## config.mk

```make
export PLATFORM = asap7
export DESIGN_NAME = flash_bus_arbiter
export DESIGN_NICKNAME = d
export VERILOG_FILES = /design/src/rtl/flash_bus_arbiter.sv
export SDC_FILE = /design/constraint.sdc
export NUM_CORES = 1
export LEC_CHECK = 0
export BUFFER_PORTS_ARGS = -buffer_cell BUFx2_ASAP7_75t_R
export CAP_MARGIN = 20
export CORE_MARGIN = 1
export CORE_UTILIZATION = 51
export CORNER = TC
export CTS_CLUSTER_DIAMETER = 8
export DETAILED_ROUTE_END_ITERATION = 8
export GPL_TIMING_DRIVEN = 1
export PLACE_DENSITY = 0.91
export SYNTH_ARGS = -nofsm -noshare
export SYNTH_HDL_FRONTEND = slang
export SYNTH_SLANG_ARGS = --single-unit
```

## constraint.sdc

```tcl
# times in ps, capacitances in fF
create_clock -name clk -period 264 [get_ports clk]
set_clock_uncertainty 5 [all_clocks]
set_input_delay 13.2 -clock clk [delete_from_list [all_inputs] [get_ports clk]]
set_output_delay 13.2 -clock clk [all_outputs]
set_load 0.5 [all_outputs]
```

## src/rtl/flash_bus_arbiter.sv

```systemverilog
// Round-robin arbiter and strobe sequencer for the shared external flash bus.
// One requester is granted at a time. Its request is run as a setup/access/hold
// strobe sequence, and completion is signalled with a one-cycle ack.
module flash_bus_arbiter #(
  parameter int unsigned NUM_MASTERS   = 2,
  parameter int unsigned ADDR_WIDTH    = 25,
  parameter int unsigned DATA_WIDTH    = 16,
  parameter int unsigned SETUP_CYCLES  = 2,
  parameter int unsigned ACCESS_CYCLES = 8,
  parameter int unsigned HOLD_CYCLES   = 2
) (
  input  logic                              clk,
  input  logic                              resetn,
  input  logic [NUM_MASTERS-1:0]            m_req,
  input  logic [NUM_MASTERS-1:0]            m_we,
  input  logic [NUM_MASTERS*ADDR_WIDTH-1:0] m_addr,
  input  logic [NUM_MASTERS*DATA_WIDTH-1:0] m_wdata,
  output logic [NUM_MASTERS-1:0]            m_ack,
  output logic [DATA_WIDTH-1:0]             m_rdata,
  output logic [NUM_MASTERS-1:0]            m_gnt,
  output logic [ADDR_WIDTH-1:0]             fsa,
  output logic [DATA_WIDTH-1:0]             fsd_o,
  output logic                              fsd_oe,
  input  logic [DATA_WIDTH-1:0]             fsd_i,
  output logic                              flash_ce_n,
  output logic                              flash_oe_n,
  output logic                              flash_we_n
);

  localparam int unsigned IdxW = $clog2(NUM_MASTERS);

  typedef enum logic [2:0] {StIdle, StSetup, StAccess, StHold, StDone} state_e;

  state_e                 state_q, state_d;
  logic [3:0]             cnt_q, cnt_d;
  logic [IdxW-1:0]        ptr_q, ptr_d;
  logic [IdxW-1:0]        winner;
  logic                   found;
  int unsigned            cand;
  logic                   we_q, we_d;
  logic [ADDR_WIDTH-1:0]  addr_d;
  logic [DATA_WIDTH-1:0]  wdata_d;
  logic [NUM_MASTERS-1:0] sel_vec;
  logic                   bus_active_d;

  logic [ADDR_WIDTH-1:0]  addr_arr  [NUM_MASTERS];
  logic [DATA_WIDTH-1:0]  wdata_arr [NUM_MASTERS];

  for (genvar g = 0; g < NUM_MASTERS; g++) begin : g_unpack
    assign addr_arr[g]  = m_addr[g*ADDR_WIDTH +: ADDR_WIDTH];
    assign wdata_arr[g] = m_wdata[g*DATA_WIDTH +: DATA_WIDTH];
  end

  // Round-robin search starting one past the last winner
  always_comb begin
    found  = 1'b0;
    winner = ptr_q;
    cand   = 0;
    for (int unsigned k = 1; k <= NUM_MASTERS; k++) begin
      cand = (32'(ptr_q) + k) % NUM_MASTERS;
      if (!found && m_req[cand[IdxW-1:0]]) begin
        found  = 1'b1;
        winner = cand[IdxW-1:0];
      end
    end
  end

  // Next-state logic: phase sequencing and request latching on grant
  always_comb begin
    state_d = state_q;
    cnt_d   = cnt_q;
    ptr_d   = ptr_q;
    we_d    = we_q;
    addr_d  = fsa;
    wdata_d = fsd_o;
    case (state_q)
      StIdle: begin
        if (found) begin
          state_d = StSetup;
          cnt_d   = 4'(SETUP_CYCLES);
          ptr_d   = winner;
          we_d    = m_we[winner];
          addr_d  = addr_arr[winner];
          wdata_d = wdata_arr[winner];
        end
      end
      StSetup: begin
        if (cnt_q == 4'd1) begin
          state_d = StAccess;
          cnt_d   = 4'(ACCESS_CYCLES);
        end else begin
          cnt_d = cnt_q - 4'd1;
        end
      end
      StAccess: begin
        if (cnt_q == 4'd1) begin
          state_d = StHold;
          cnt_d   = 4'(HOLD_CYCLES);
        end else begin
          cnt_d = cnt_q - 4'd1;
        end
      end
      StHold: begin
        if (cnt_q == 4'd1) begin
          state_d = StDone;
          cnt_d   = 4'd0;
        end else begin
          cnt_d = cnt_q - 4'd1;
        end
      end
      StDone:  state_d = StIdle;
      default: state_d = StIdle;
    endcase
  end

  // One-hot of the granted master and the bus-driving phases of the next state
  always_comb begin
    sel_vec        = '0;
    sel_vec[ptr_d] = 1'b1;
    bus_active_d   = (state_d == StSetup) || (state_d == StAccess) || (state_d == StHold);
  end

  // State and registered outputs; outputs are computed from the next state so they line up
  // with the phase they belong to
  always_ff @(posedge clk or negedge resetn) begin
    if (!resetn) begin
      state_q    <= StIdle;
      cnt_q      <= 4'd0;
      ptr_q      <= IdxW'(NUM_MASTERS - 1);
      we_q       <= 1'b0;
      fsa        <= '0;
      fsd_o      <= '0;
      fsd_oe     <= 1'b0;
      m_gnt      <= '0;
      m_ack      <= '0;
      m_rdata    <= '0;
      flash_ce_n <= 1'b1;
      flash_oe_n <= 1'b1;
      flash_we_n <= 1'b1;
    end else begin
      state_q    <= state_d;
      cnt_q      <= cnt_d;
      ptr_q      <= ptr_d;
      we_q       <= we_d;
      fsa        <= addr_d;
      fsd_o      <= wdata_d;
      m_gnt      <= (state_d != StIdle) ? sel_vec : '0;
      m_ack      <= (state_d == StDone) ? sel_vec : '0;
      flash_ce_n <= !bus_active_d;
      flash_oe_n <= !((state_d == StAccess) && !we_d);
      flash_we_n <= !((state_d == StAccess) && we_d);
      // Only writes drive the data pins, and never in DONE, so the bus turns around before IDLE
      fsd_oe     <= bus_active_d && we_d;
      if ((state_q == StAccess) && (cnt_q == 4'd1) && !we_q) begin
        m_rdata <= fsd_i;
      end
    end
  end

endmodule

```

Word level (Yosys, flattened, before mapping)
Index checks and enable logic that the tools add are counted.
{ "classes": {"addsub": 3, "n_mul": 0, "n_div": 0, "n_lt_le_gt_ge": 6, "eq_ne": 9, "shifts": 0, "n_mux": 34, "bitwise_logic": 1, "n_reduce_logical": 20} }
{ "op_table": {"columns": ["op", "n"], "rows": [
  ["$mux 25", 3],
  ["$mux 16", 3],
  ["$mux 4", 4],
  ["$pmux 4 s4", 1],
  ["$mux 1", 15],
  ["$eq 3x2->1 const B", 4],
  ["$mux 3", 4],
  ["$pmux 3 s4", 1],
  ["$lt 1x2->1 const B", 4],
  ["$logic_and 1x1->1", 7],
  ["$eq 3x1->1 const B", 2],
  ["$logic_not 1->1", 6],
  ["$eq 4x1->1 const B", 1],
  ["$mux 2", 2],
  ["$reduce_and 2->1", 2],
  ["$reduce_bool 4->1", 1],
  ["$sub 4x1->4 const B", 1],
  ["$eq 3x3->1 const B", 1],
  ["$logic_not 3->1", 1],
  ["$reduce_bool 3->1", 1],
  ["$add 1x1->1 const B", 2],
  ["$ge 2x2->1 const B", 1],
  ["$logic_or 1x1->1", 2],
  ["$ne 2x2->1 const B", 1],
  ["3 further kinds", 3]
]} }
{ "word_totals": {"ff_bits": 74, "latchBits": 0, "ramBits": 0, "rom_bits": 0, "input_bits": 104, "elab_cells": 86, "n_memories": 0} }

Depth between registers and ports, before layout
Gate-level depths: netlist (run 1).
{ "depth": {"depth_word": 14, "depth_mapped": 6} }

Worst setup path after synthesis (run 1)
No wires, ideal clock.
{ "synth_timing": {"path_kind": "register to register", "startpoint": "reg state_q[1]", "endpoint": "reg m_rdata[10]", "arrival_ps": 220.1, "required_time_ps": 240.2, "slack_ps": 20.1, "path_stages_with_launch": 7, "path_buffers": 2, "period_less_slack_ps": 243.9, "path_cell_list": "DFFASRHQNx1 -> INVx2 -> AND4x1 -> BUFx3 -> BUFx3 -> AO21x1 -> OA21x2"} }
{ "synth_via": {"elab_chain_len": 3} }
{ "synth_rtl": {"columns": ["item", "line_no", "rtl"], "rows": [
  ["start: declaration", "34", "state_e state_q, state_d;"],
  ["start signal: assignment", "127", "state_q <= StIdle;"],
  ["start signal: assignment", "141", "state_q <= state_d;"],
  ["$eq 3x2->1", "154", "if ((state_q == StAccess) && (cnt_q == 4'd1) && !we_q) begin"],
  ["$logic_and 1x1->1 (2 in series)", "154", null],
  ["end signal: assignment", "155", "m_rdata <= fsd_i;"],
  ["end: declaration", "19", "output logic [DATA_WIDTH-1:0] m_rdata,"]
]} }
Every way passes these cells.
A chain may end at the register's enable or synchronous reset.

Final worst setup path (run 1)
{ "layout_timing": {"startpoint": "reg ptr_q", "endpoint": "reg fsd_o[8]"} }
{ "layout_via": {"elab_chain_len": 11, "elab_cells_between_ends": 17, "cone_classes": "add/sub: 2; mux: 11; bitwise: 1; reduce/logical: 3"} }
{ "layout_rtl": {"columns": ["item", "line_no", "rtl"], "rows": [
  ["start: declaration", "36", "logic [IdxW-1:0] ptr_q, ptr_d;"],
  ["start signal: assignment", "129", "ptr_q <= IdxW'(NUM_MASTERS - 1);"],
  ["start signal: assignment", "143", "ptr_q <= ptr_d;"],
  ["$add 1x1->1", "60", "cand = (32'(ptr_q) + k) % NUM_MASTERS;"],
  ["$mux 1 (not written as such) (2 in series)", "61", "if (!found && m_req[cand[IdxW-1:0]]) begin"],
  ["$mux 1", "61", null],
  ["$logic_not 1->1", "61", null],
  ["$logic_and 1x1->1", "61", null],
  ["$mux 1", "61", null],
  ["$not 1->2 (not written as such)", "84", "wdata_d = wdata_arr[winner];"],
  ["$mux 16 (not written as such) (3 in series)", "84", null],
  ["end signal: assignment", "146", "fsd_o <= wdata_d;"],
  ["end: declaration", "22", "output logic [DATA_WIDTH-1:0] fsd_o,"]
]} }
Parallel ways exist; a longest one is shown, timed or not. The select of a mux whose other input is x is not followed.

==> metrics list, run 1 <==
- Run status: complete, but fails checks
- The checks that failed: negative setup slack.
* Fraction of final layout cells sized beyond drive strength 1: 53.8%
* Critical path's top delay family: flip-flops
* Portion of the clock cycle consumed by the worst path in the final layout: 103%
- Launching element of the worst setup path: ptr_q
- The die is 12.6 um wide.
- Buf+Inv Stages, Crit Path: 2
* Worst min-delay path category: in2async
* Area of the die: 159 sq um
- Number of synthesis warnings: 1
* Overall Power: 1.95 mW
- The floorplan step set the die height to 12.6 um.
- Largest net degree at the start of global routing: 43
- The worst register-to-register path has a depth of 6.
* WL final: 1.76 mm
- Avg Cell Area, Syn: 0.134 sq um
* Number of design-rule violations left by the first detailed-router iteration: 150
* Post-route DRC violation count: 0
* Synthesized netlist cell count: 431
- Setup violations remaining at the end of the flow were counted as 15.
* Worst slack, placed: 14.7 ps
- In this run, synthesis produced a sequential element count of 74.
- The final-report max-slew violation count is 0.
- Global routing consumed, over all layers together, 12.4% of the routing resources.
- Antenna Diode Count: 0
- The clock reaches the later pin of the worst-skew pair after 66 ps.
* Largest stage delay on the critical path: 79 ps
- Required time of the critical path: 308 ps
* Cell chosen for the clock root: BUFx2_ASAP7_75t_R
- Via count of the first global-routing pass: 5483
- Global routing consumed, on the M4 layer, 6.14% of the routing resources.
* Grt total ovfl: 0
* Critical-path cell with the highest stage delay: DFFASRHQNx1_ASAP7_75t_R
- Number of gates on the worst path with buffers counted: 6
* R2R Path End: fsd_o[8]
- Row generation in the floorplan step produced 39 rows.
- STA puts the critical path data arrival time at 316 ps.
* Async SR Flop Fraction: 100%
- Io pins: 169
- VDD sags by at most 10.1 mV.
* Routed via count divided by cell count: 6.28
* Port Buf Inserts: 168
- The clock tree synthesis step divided the H-tree into 3 levels.
- Vias after detailed routing: 5873
* Worst Setup Slack, final: -8.10 ps
- Post-synth cell types: 27
- At the pin with the least slew margin, the transition time is 102 ps.
- Clock tree from TritonCTS: done
- Of all nets on the critical path, the largest fanout is 30.
- Dividing the detail-routed wire length by the instance count gives 1.88 um.
- Clock-pin slew reported for the worst setup and hold paths after clock tree synthesis: 37 ps
- Final non-filler cell total: 935
* Internal reg-to-reg setup slack: -8 ps
* Top FF cell, synth: DFFASRHQNx1_ASAP7_75t_R
- Static power due to leakage: 65.0 nW
* Number of cells after detailed placement: 736
- The critical path in this run is classified as reg2reg.
- In the global route stage, M2 resource usage came out at 23.6%.
- Hpwl dp: 1.05 mm
* M3 capacity usage during global routing: 26.7%
* Initial Utilization: 51.6%
- Critical path capture point type: register
* Critical Path Source Type: register
- Headroom to the max-slew limit came out at 68.2%.
* Post-synthesis instance area: 57.6 sq um
* Busiest layer in global routing: M3
- Share of synthesized area occupied by flip-flops and latches: 48.7%
- Number of CTS-inserted buffers: 9
- Clock net sink count: 74
* Critical register-to-register path startpoint: ptr_q
* Max Clock Freq: 3.68 GHz
- Bufs on Longest Clock Path: 2
- For this run, the detailed router's first-pass iteration total came to 4.
* Global-route wire length before repair: 2.58 mm
* Total cell area at the placement stage: 74.7 sq um
- Count of nets after finishing: 956
- The count of nets left with antenna violations once routing finished came out at 0.
- Min Clock Period, post-route: 272 ps
- Termination of the worst setup path: fsd_o[8]
- Area inside the core boundary: 111 sq um
* Crit path cell chain: NAND2x1 -> BUFx10 -> AND3x1 -> AO21x1 -> BUFx2 -> OA21x2
* Count of max-cap constraint violations: 0
* Unrepaired setup endpoints after global routing: true
* Total count of hold-check failures in the final report: 0
- Pwr/cell area: 21700 mW/mm^2
- Synth-to-Final Area Change: 55.6%
* Core utilization of the finished layout: 80.4%
- Final estimated routing congestion in global placement: 0.560
- Post-Layout Inst Area: 89.6 sq um
Yosys cell counts (2+ instances only):
cell type                instances  share of area, %
NAND2x1_ASAP7_75t_R              8               1.2
BUFx6f_ASAP7_75t_R               2              0.51
AO32x1_ASAP7_75t_R               2              0.41
BUFx2_ASAP7_75t_R               23               2.9
AND4x1_ASAP7_75t_R               2              0.35
NOR2x1_ASAP7_75t_R               3              0.46
OR2x2_ASAP7_75t_R                3              0.46
NAND3x1_ASAP7_75t_R              2              0.56
AND3x1_ASAP7_75t_R              48               7.3
AOI21x1_ASAP7_75t_R              2              0.41
BUFx3_ASAP7_75t_R                9               1.4
AO21x1_ASAP7_75t_R             107                16
DFFASRHQNx1_ASAP7_75t_R         74                49
INVx1_ASAP7_75t_R               71               5.4
AND2x2_ASAP7_75t_R               6              0.91
OA21x2_ASAP7_75t_R              58                10
logic make-up after synthesis:
| family | share of synthesized area (%) |
|---|---|
| simple gates | 12.5 |
| compound gates | 28.4 |
| flops | 48.7 |
| other cells | 0.0760 |
| buf+inv | 10.3 |
power by group:
group          switching [mW]  total (mW)  internal [mW]
combinational           0.505        1.15          0.647
sequential             0.0571       0.605          0.548
clock                   0.116       0.188         0.0724
stage by stage:
| stage | TNS, ps | hold slack, ps |
|---|---|---|
| after global routing | -87.9 | -0.167 |
| after floorplan | 0 | -18.5 |
| after global placement | 0 | 28.5 |
| after CTS | 0 | -20.7 |
| after detailed placement | 0 | 29.9 |
| final | -54.4 | 4.69 |
worst register-to-register path, delay by kind of cell, from the launching register on:
| family | cells | stage delay [ps] |
|---|---|---|
| flip-flops | 1 | 79 |
| AND/OR/NAND/NOR | 2 | 81 |
| AO/OA/AOI/OAI | 2 | 38 |
| buffers and inverters | 2 | 52 |
timing repair:
item	4_1_cts	5_1_grt
resized for setup	0	6
endpoints found under the hold margin	80	23
endpoints found under the setup margin	0	14
setup buffers	0	0
hold buffers	153	29
flip-flops by register name (all words and copies together), names as in the netlist:
register    flops
cnt_q           4
flash_ce_n      1
flash_oe_n      1
flash_we_n      1
fsa            25
fsd_o          16
fsd_oe          1
m_ack           2
m_gnt           2
m_rdata        16
ptr_q           1
state_q         3
we_q            1
how the worst min path moves through the flow:
stage                          start         end  slack, ps  cells after the start
after CTS                 m_addr[26]      fsa[1]        -21                      3
after detailed placement      resetn    cnt_q[0]         30                      1
final                         resetn  m_rdata[3]          5                      5
after global placement        resetn    cnt_q[1]         29                      1
after global routing      m_addr[12]     fsa[12]       -0.2                      5
after floorplan               resetn  flash_ce_n        -18                      0
routing by layer:
layer / vias up / wire (um)
M6: 0 / 0
M4: 97 / 260
M1: 2198 / -
M5: 0 / 81
M3: 582 / 927
M7: - / 0
M2: 2996 / 486
cell type report:
class / instances / area [sq um]
well taps: 78 / 2.27
tie cells: 74 / 3.24
clock inverters: 4 / 0.292
multi-input cells: 250 / 23.6
fillers: 451 / 21.9
repair buffers: 371 / 27.9
inverters: 72 / 3.16
flip-flops and latches: 74 / 28.1
clock buffers: 12 / 1.11
layout by cell type, fill, tap and decap left out:
| cell | netlist | layout |
|---|---|---|
| INVx3_ASAP7_75t_R | 0 | 4 |
| AO21x1_ASAP7_75t_R | 107 | 107 |
| TIEHIx1_ASAP7_75t_R | 1 | 74 |
| BUFx6f_ASAP7_75t_R | 2 | 5 |
| AND3x1_ASAP7_75t_R | 48 | 47 |
| NAND3x1_ASAP7_75t_R | 2 | 2 |
| DFFASRHQNx1_ASAP7_75t_R | 74 | 74 |
| NOR2x2_ASAP7_75t_R | 1 | 1 |
| AND5x1_ASAP7_75t_R | 1 | 1 |
| NOR2x1_ASAP7_75t_R | 3 | 3 |
| OA21x2_ASAP7_75t_R | 58 | 58 |
| AND2x2_ASAP7_75t_R | 6 | 6 |
| NAND2x2_ASAP7_75t_R | 1 | 1 |
| OAI21x1_ASAP7_75t_R | 1 | 1 |
| AND3x4_ASAP7_75t_R | 1 | 1 |
| AND3x2_ASAP7_75t_R | 0 | 1 |
| AOI21x1_ASAP7_75t_R | 2 | 2 |
| BUFx3_ASAP7_75t_R | 9 | 15 |
| AND4x1_ASAP7_75t_R | 2 | 2 |
| BUFx2_ASAP7_75t_R | 23 | 359 |
| INVx1_ASAP7_75t_R | 71 | 71 |
| AO32x1_ASAP7_75t_R | 2 | 2 |
| OA31x2_ASAP7_75t_R | 1 | 1 |
| OR5x1_ASAP7_75t_R | 1 | 1 |
| INVx2_ASAP7_75t_R | 1 | 1 |
| OR2x2_ASAP7_75t_R | 3 | 3 |
| BUFx8_ASAP7_75t_R | 0 | 1 |
| OA211x2_ASAP7_75t_R | 1 | 1 |
| BUFx10_ASAP7_75t_R | 0 | 3 |
| AOI22x1_ASAP7_75t_R | 1 | 1 |
| NAND2x1_ASAP7_75t_R | 8 | 8 |
Power figures use the tool's default switching activity.
==> inputs of run 2 (changes only) <==
Settings changed: TNS_END_PERCENT set to 1.
==> run 2 against run 1 <==
The run still ends with negative setup slack unresolved. Register-to-register slack better by 4 ps. Count of clock-buffer cells in the layout unchanged. Fmax up 1.7%. Critical path type unchanged. Critical endpoint unchanged. Largest cell class unchanged. Largest power group unchanged. Highest routed layer unchanged.
==> metrics list, run 2 (synthesis results as in run 1) <==
* Later-pin clock latency in the skew report: 66 ps (about the same)
* Static power due to leakage: 64.9 nW (-0.25%)
* Hpwl dp: 1.05 mm (unchanged)
* Largest registers in the final layout: fsa x25, fsd_o x16, m_rdata x16
- Critical path's top delay family: flip-flops
- The first-pass GRT wire length was 2.58 mm (unchanged).
- The routed wirelength normalized by instance count was 1.88 um (+0.23%).
- The number of inserted filler cells in the final layout is 453 (+0.44%).
- The first-iteration detailed-routing DRC count was 147 (-2.0%).
* Slew at the pin closest to its max-slew limit: 102 ps (-0.108 ps)
* Highest-count cells in the layout ignoring fill and taps: 361 x BUFx2_ASAP7_75t_R, 107 x AO21x1_ASAP7_75t_R, 74 x DFFASRHQNx1_ASAP7_75t_R, 74 x TIEHIx1_ASAP7_75t_R, 71 x INVx1_ASAP7_75t_R
* Fraction of final layout cells sized beyond drive strength 1: 53.8% (+0.054 points)
- The growth of design area from synthesis to finish was 55.6% (about the same).
- Cell chosen for the clock root: BUFx2_ASAP7_75t_R
- X dimension of the die: 12.6 um (unchanged)
* Violations in the final reports: negative setup slack
* Flip-flop count of the largest register, all copies and words added: 25 (unchanged)
- The fraction of power consumed by the clock network is 9.7% (about the same).
- Port Buf Inserts: 168 (unchanged)
- The height of the die came to 12.6 um (unchanged).
* Area of the die: 159 sq um (unchanged)
- Io pins: 169 (unchanged)
- The number of levels the H-tree was split into is 3 (unchanged).
* Post-Layout Inst Area: 89.6 sq um (about the same)
* Count of nets after finishing: 957 (+0.10%)
- Clock net sink count: 74 (unchanged)
- The worst hold path belongs to the class in2async.
- The global router's overall resource usage was 12.4% (unchanged).
- Vias after detailed routing: 5864 (-0.15%)
- Switching share of power: 34.9% (+0.095 points)
- The worst-case clock buffer depth was 2 (unchanged).
- Total Neg Setup Slack: -10.5 ps (+43.9 ps)
- The cell depth of the worst setup path was 6 (unchanged).
- The standard-cell row count was 39 (unchanged).
- Routed via count divided by cell count: 6.26 (-0.26%)
* Largest stage delay on the critical path: 79 ps (about the same)
- The setup slack after layout was -3.63 ps (+4.47 ps).
* Buf+Inv Stages, Crit Path: 2 (unchanged)
- Count of antenna-violating nets left after detailed routing: 0 (unchanged)
* Worst VDD drop: 10.1 mV (about the same)
* Max Clock Freq: 3.74 GHz (+1.7%)
- Critical-path cell with the highest stage delay: DFFASRHQNx1_ASAP7_75t_R
- The largest net degree at the start of global routing came to 43 (unchanged).
* Via count of the first global-routing pass: 5483 (unchanged)
- The library cell used most frequently in the layout, excluding fill and tap cells, is BUFx2_ASAP7_75t_R.
- Total setup violations reported at the end of the flow: 7 (-8)
* Post-route DRC violation count: 0 (unchanged)
- The flow ran to the end, but the final reports show violations.
* Maximum fanout encountered on the critical timing path: 30 (unchanged)
- Type of the worst setup path: reg2reg
- The initial cell density of the core came to 51.6% (unchanged).
- The aggregate routed wire length was 1.76 mm (+0.34%).
- The combinational cell fraction of total power is 59.2% (about the same).
- Pwr/cell area: 21700 mW/mm^2 (about the same)
- Total cell area at the placement stage: 74.7 sq um (unchanged)
- The CTS clock-pin slew for the worst setup and hold paths was 37 ps (about the same).
* Portion of the clock cycle consumed by the worst path in the final layout: 101% (-1.7 points)
- The power spent charging and discharging nets was 679 uW (+0.19%).
- The placeable core area was 111 sq um (unchanged).
* Max-Slew Margin vs Limit: 68.3% (about the same)
- Worst hold slack: 4.07 ps (-0.621 ps)
- The final RePlAce weighted congestion came to 0.560 (unchanged).
- Antenna Diode Count: 0 (unchanged)
- Min Clock Period, post-route: 268 ps (-4.47 ps)
* Clock tree from TritonCTS: done
- Endpoint arrival time on the critical path: 312 ps (-4 ps)
- The sequential fraction of design power was 31.1% (about the same).
- Required time of the critical path: 308 ps (about the same)
* Number of cells on the worst reg-to-reg path: 6 (unchanged)
- The final-report max-slew violation count was 0 (unchanged).
- Critical path capture point type: register
- Unrepaired setup endpoints after global routing: true
* Count of max-cap constraint violations: 0 (unchanged)
- Number of CTS-inserted buffers: 9 (unchanged)
* Cell-internal power: 1.26 mW (-0.22%)
* Crit path cell chain: NAND2x1 -> BUFx6f -> AND3x1 -> AO21x1 -> BUFx2 -> OA21x2
- The final count of hold timing violations is 0 (unchanged).
- Critical Path Source Type: register
- The end-of-flow core utilization came to 80.4% (about the same).
* Most flop-heavy register: fsa
* Grt total ovfl: 0 (unchanged)
- Number of search-and-repair iterations in the first detailed-routing pass: 4 (unchanged)
## run 2: final cells by class
type	count	area, sq um	area share, %
clock buffers	12	1.11	1.24
clock inverters	4	0.292	0.326
inverters	72	3.16	3.53
multi-input cells	250	23.6	26.3
flip-flops and latches	74	28.1	31.3
well taps	78	2.27	2.54
tie cells	74	3.24	3.61
repair buffers	372	27.9	31.1
## run 2: final timing paths
| path | start | end | slack (ps) |
|---|---|---|---|
| min in group clk | m_addr[20] | fsa[20] | 5 |
| max | ptr_q | fsd_o[8] | -4 |
| min reg2reg | we_q | flash_oe_n | 54 |
| min | resetn | m_rdata[3] | 4 |
| max reg2reg | ptr_q | fsd_o[8] | -4 |
| max in group asynchronous | resetn | ptr_q | 172 |
## run 2: per-stage QoR
stage,cells,setup WS (ps),power (mW)
floorplan,504,20.1,1.37
global placement,736,23.6,1.61
detailed placement,736,14.7,1.63
CTS,905,2.59,1.90
global route,936,-7.55,2.01
finish,936,-3.63,1.94
## run 2: metal layers
| layer | routed length (um) | global-route usage, % |
|---|---|---|
| M2 | 498 | 23.6 |
| M7 | 0 | 0 |
| M6 | 0 | 0 |
| M3 | 929 | 26.7 |
| M4 | 252 | 6.14 |
| M5 | 81 | 4.41 |
## run 2: power groups by stage
stage / Clock (mW) / Sequential (mW) / Combinational (mW)
floorplan: 0 / 0.615 / 0.757
global placement: 0 / 0.612 / 0.997
detailed placement: 0 / 0.616 / 1.02
CTS: 0.188 / 0.603 / 1.11
global route: 0.200 / 0.611 / 1.20
finish: 0.189 / 0.605 / 1.15
## run 2: worst min-delay path, stage by stage
cell and delay (ps):
BUFx2_ASAP7_75t_R 13, BUFx2_ASAP7_75t_R 16, BUFx2_ASAP7_75t_R 16, BUFx2_ASAP7_75t_R 21, BUFx6f_ASAP7_75t_R 30
## run 2: repair_timing
action,4_1_cts,5_1_grt
hold buffers,153,30
gates resized for setup,0,3
setup endpoints to repair,0,14
hold endpoints to repair,80,24
setup buffers,0,0
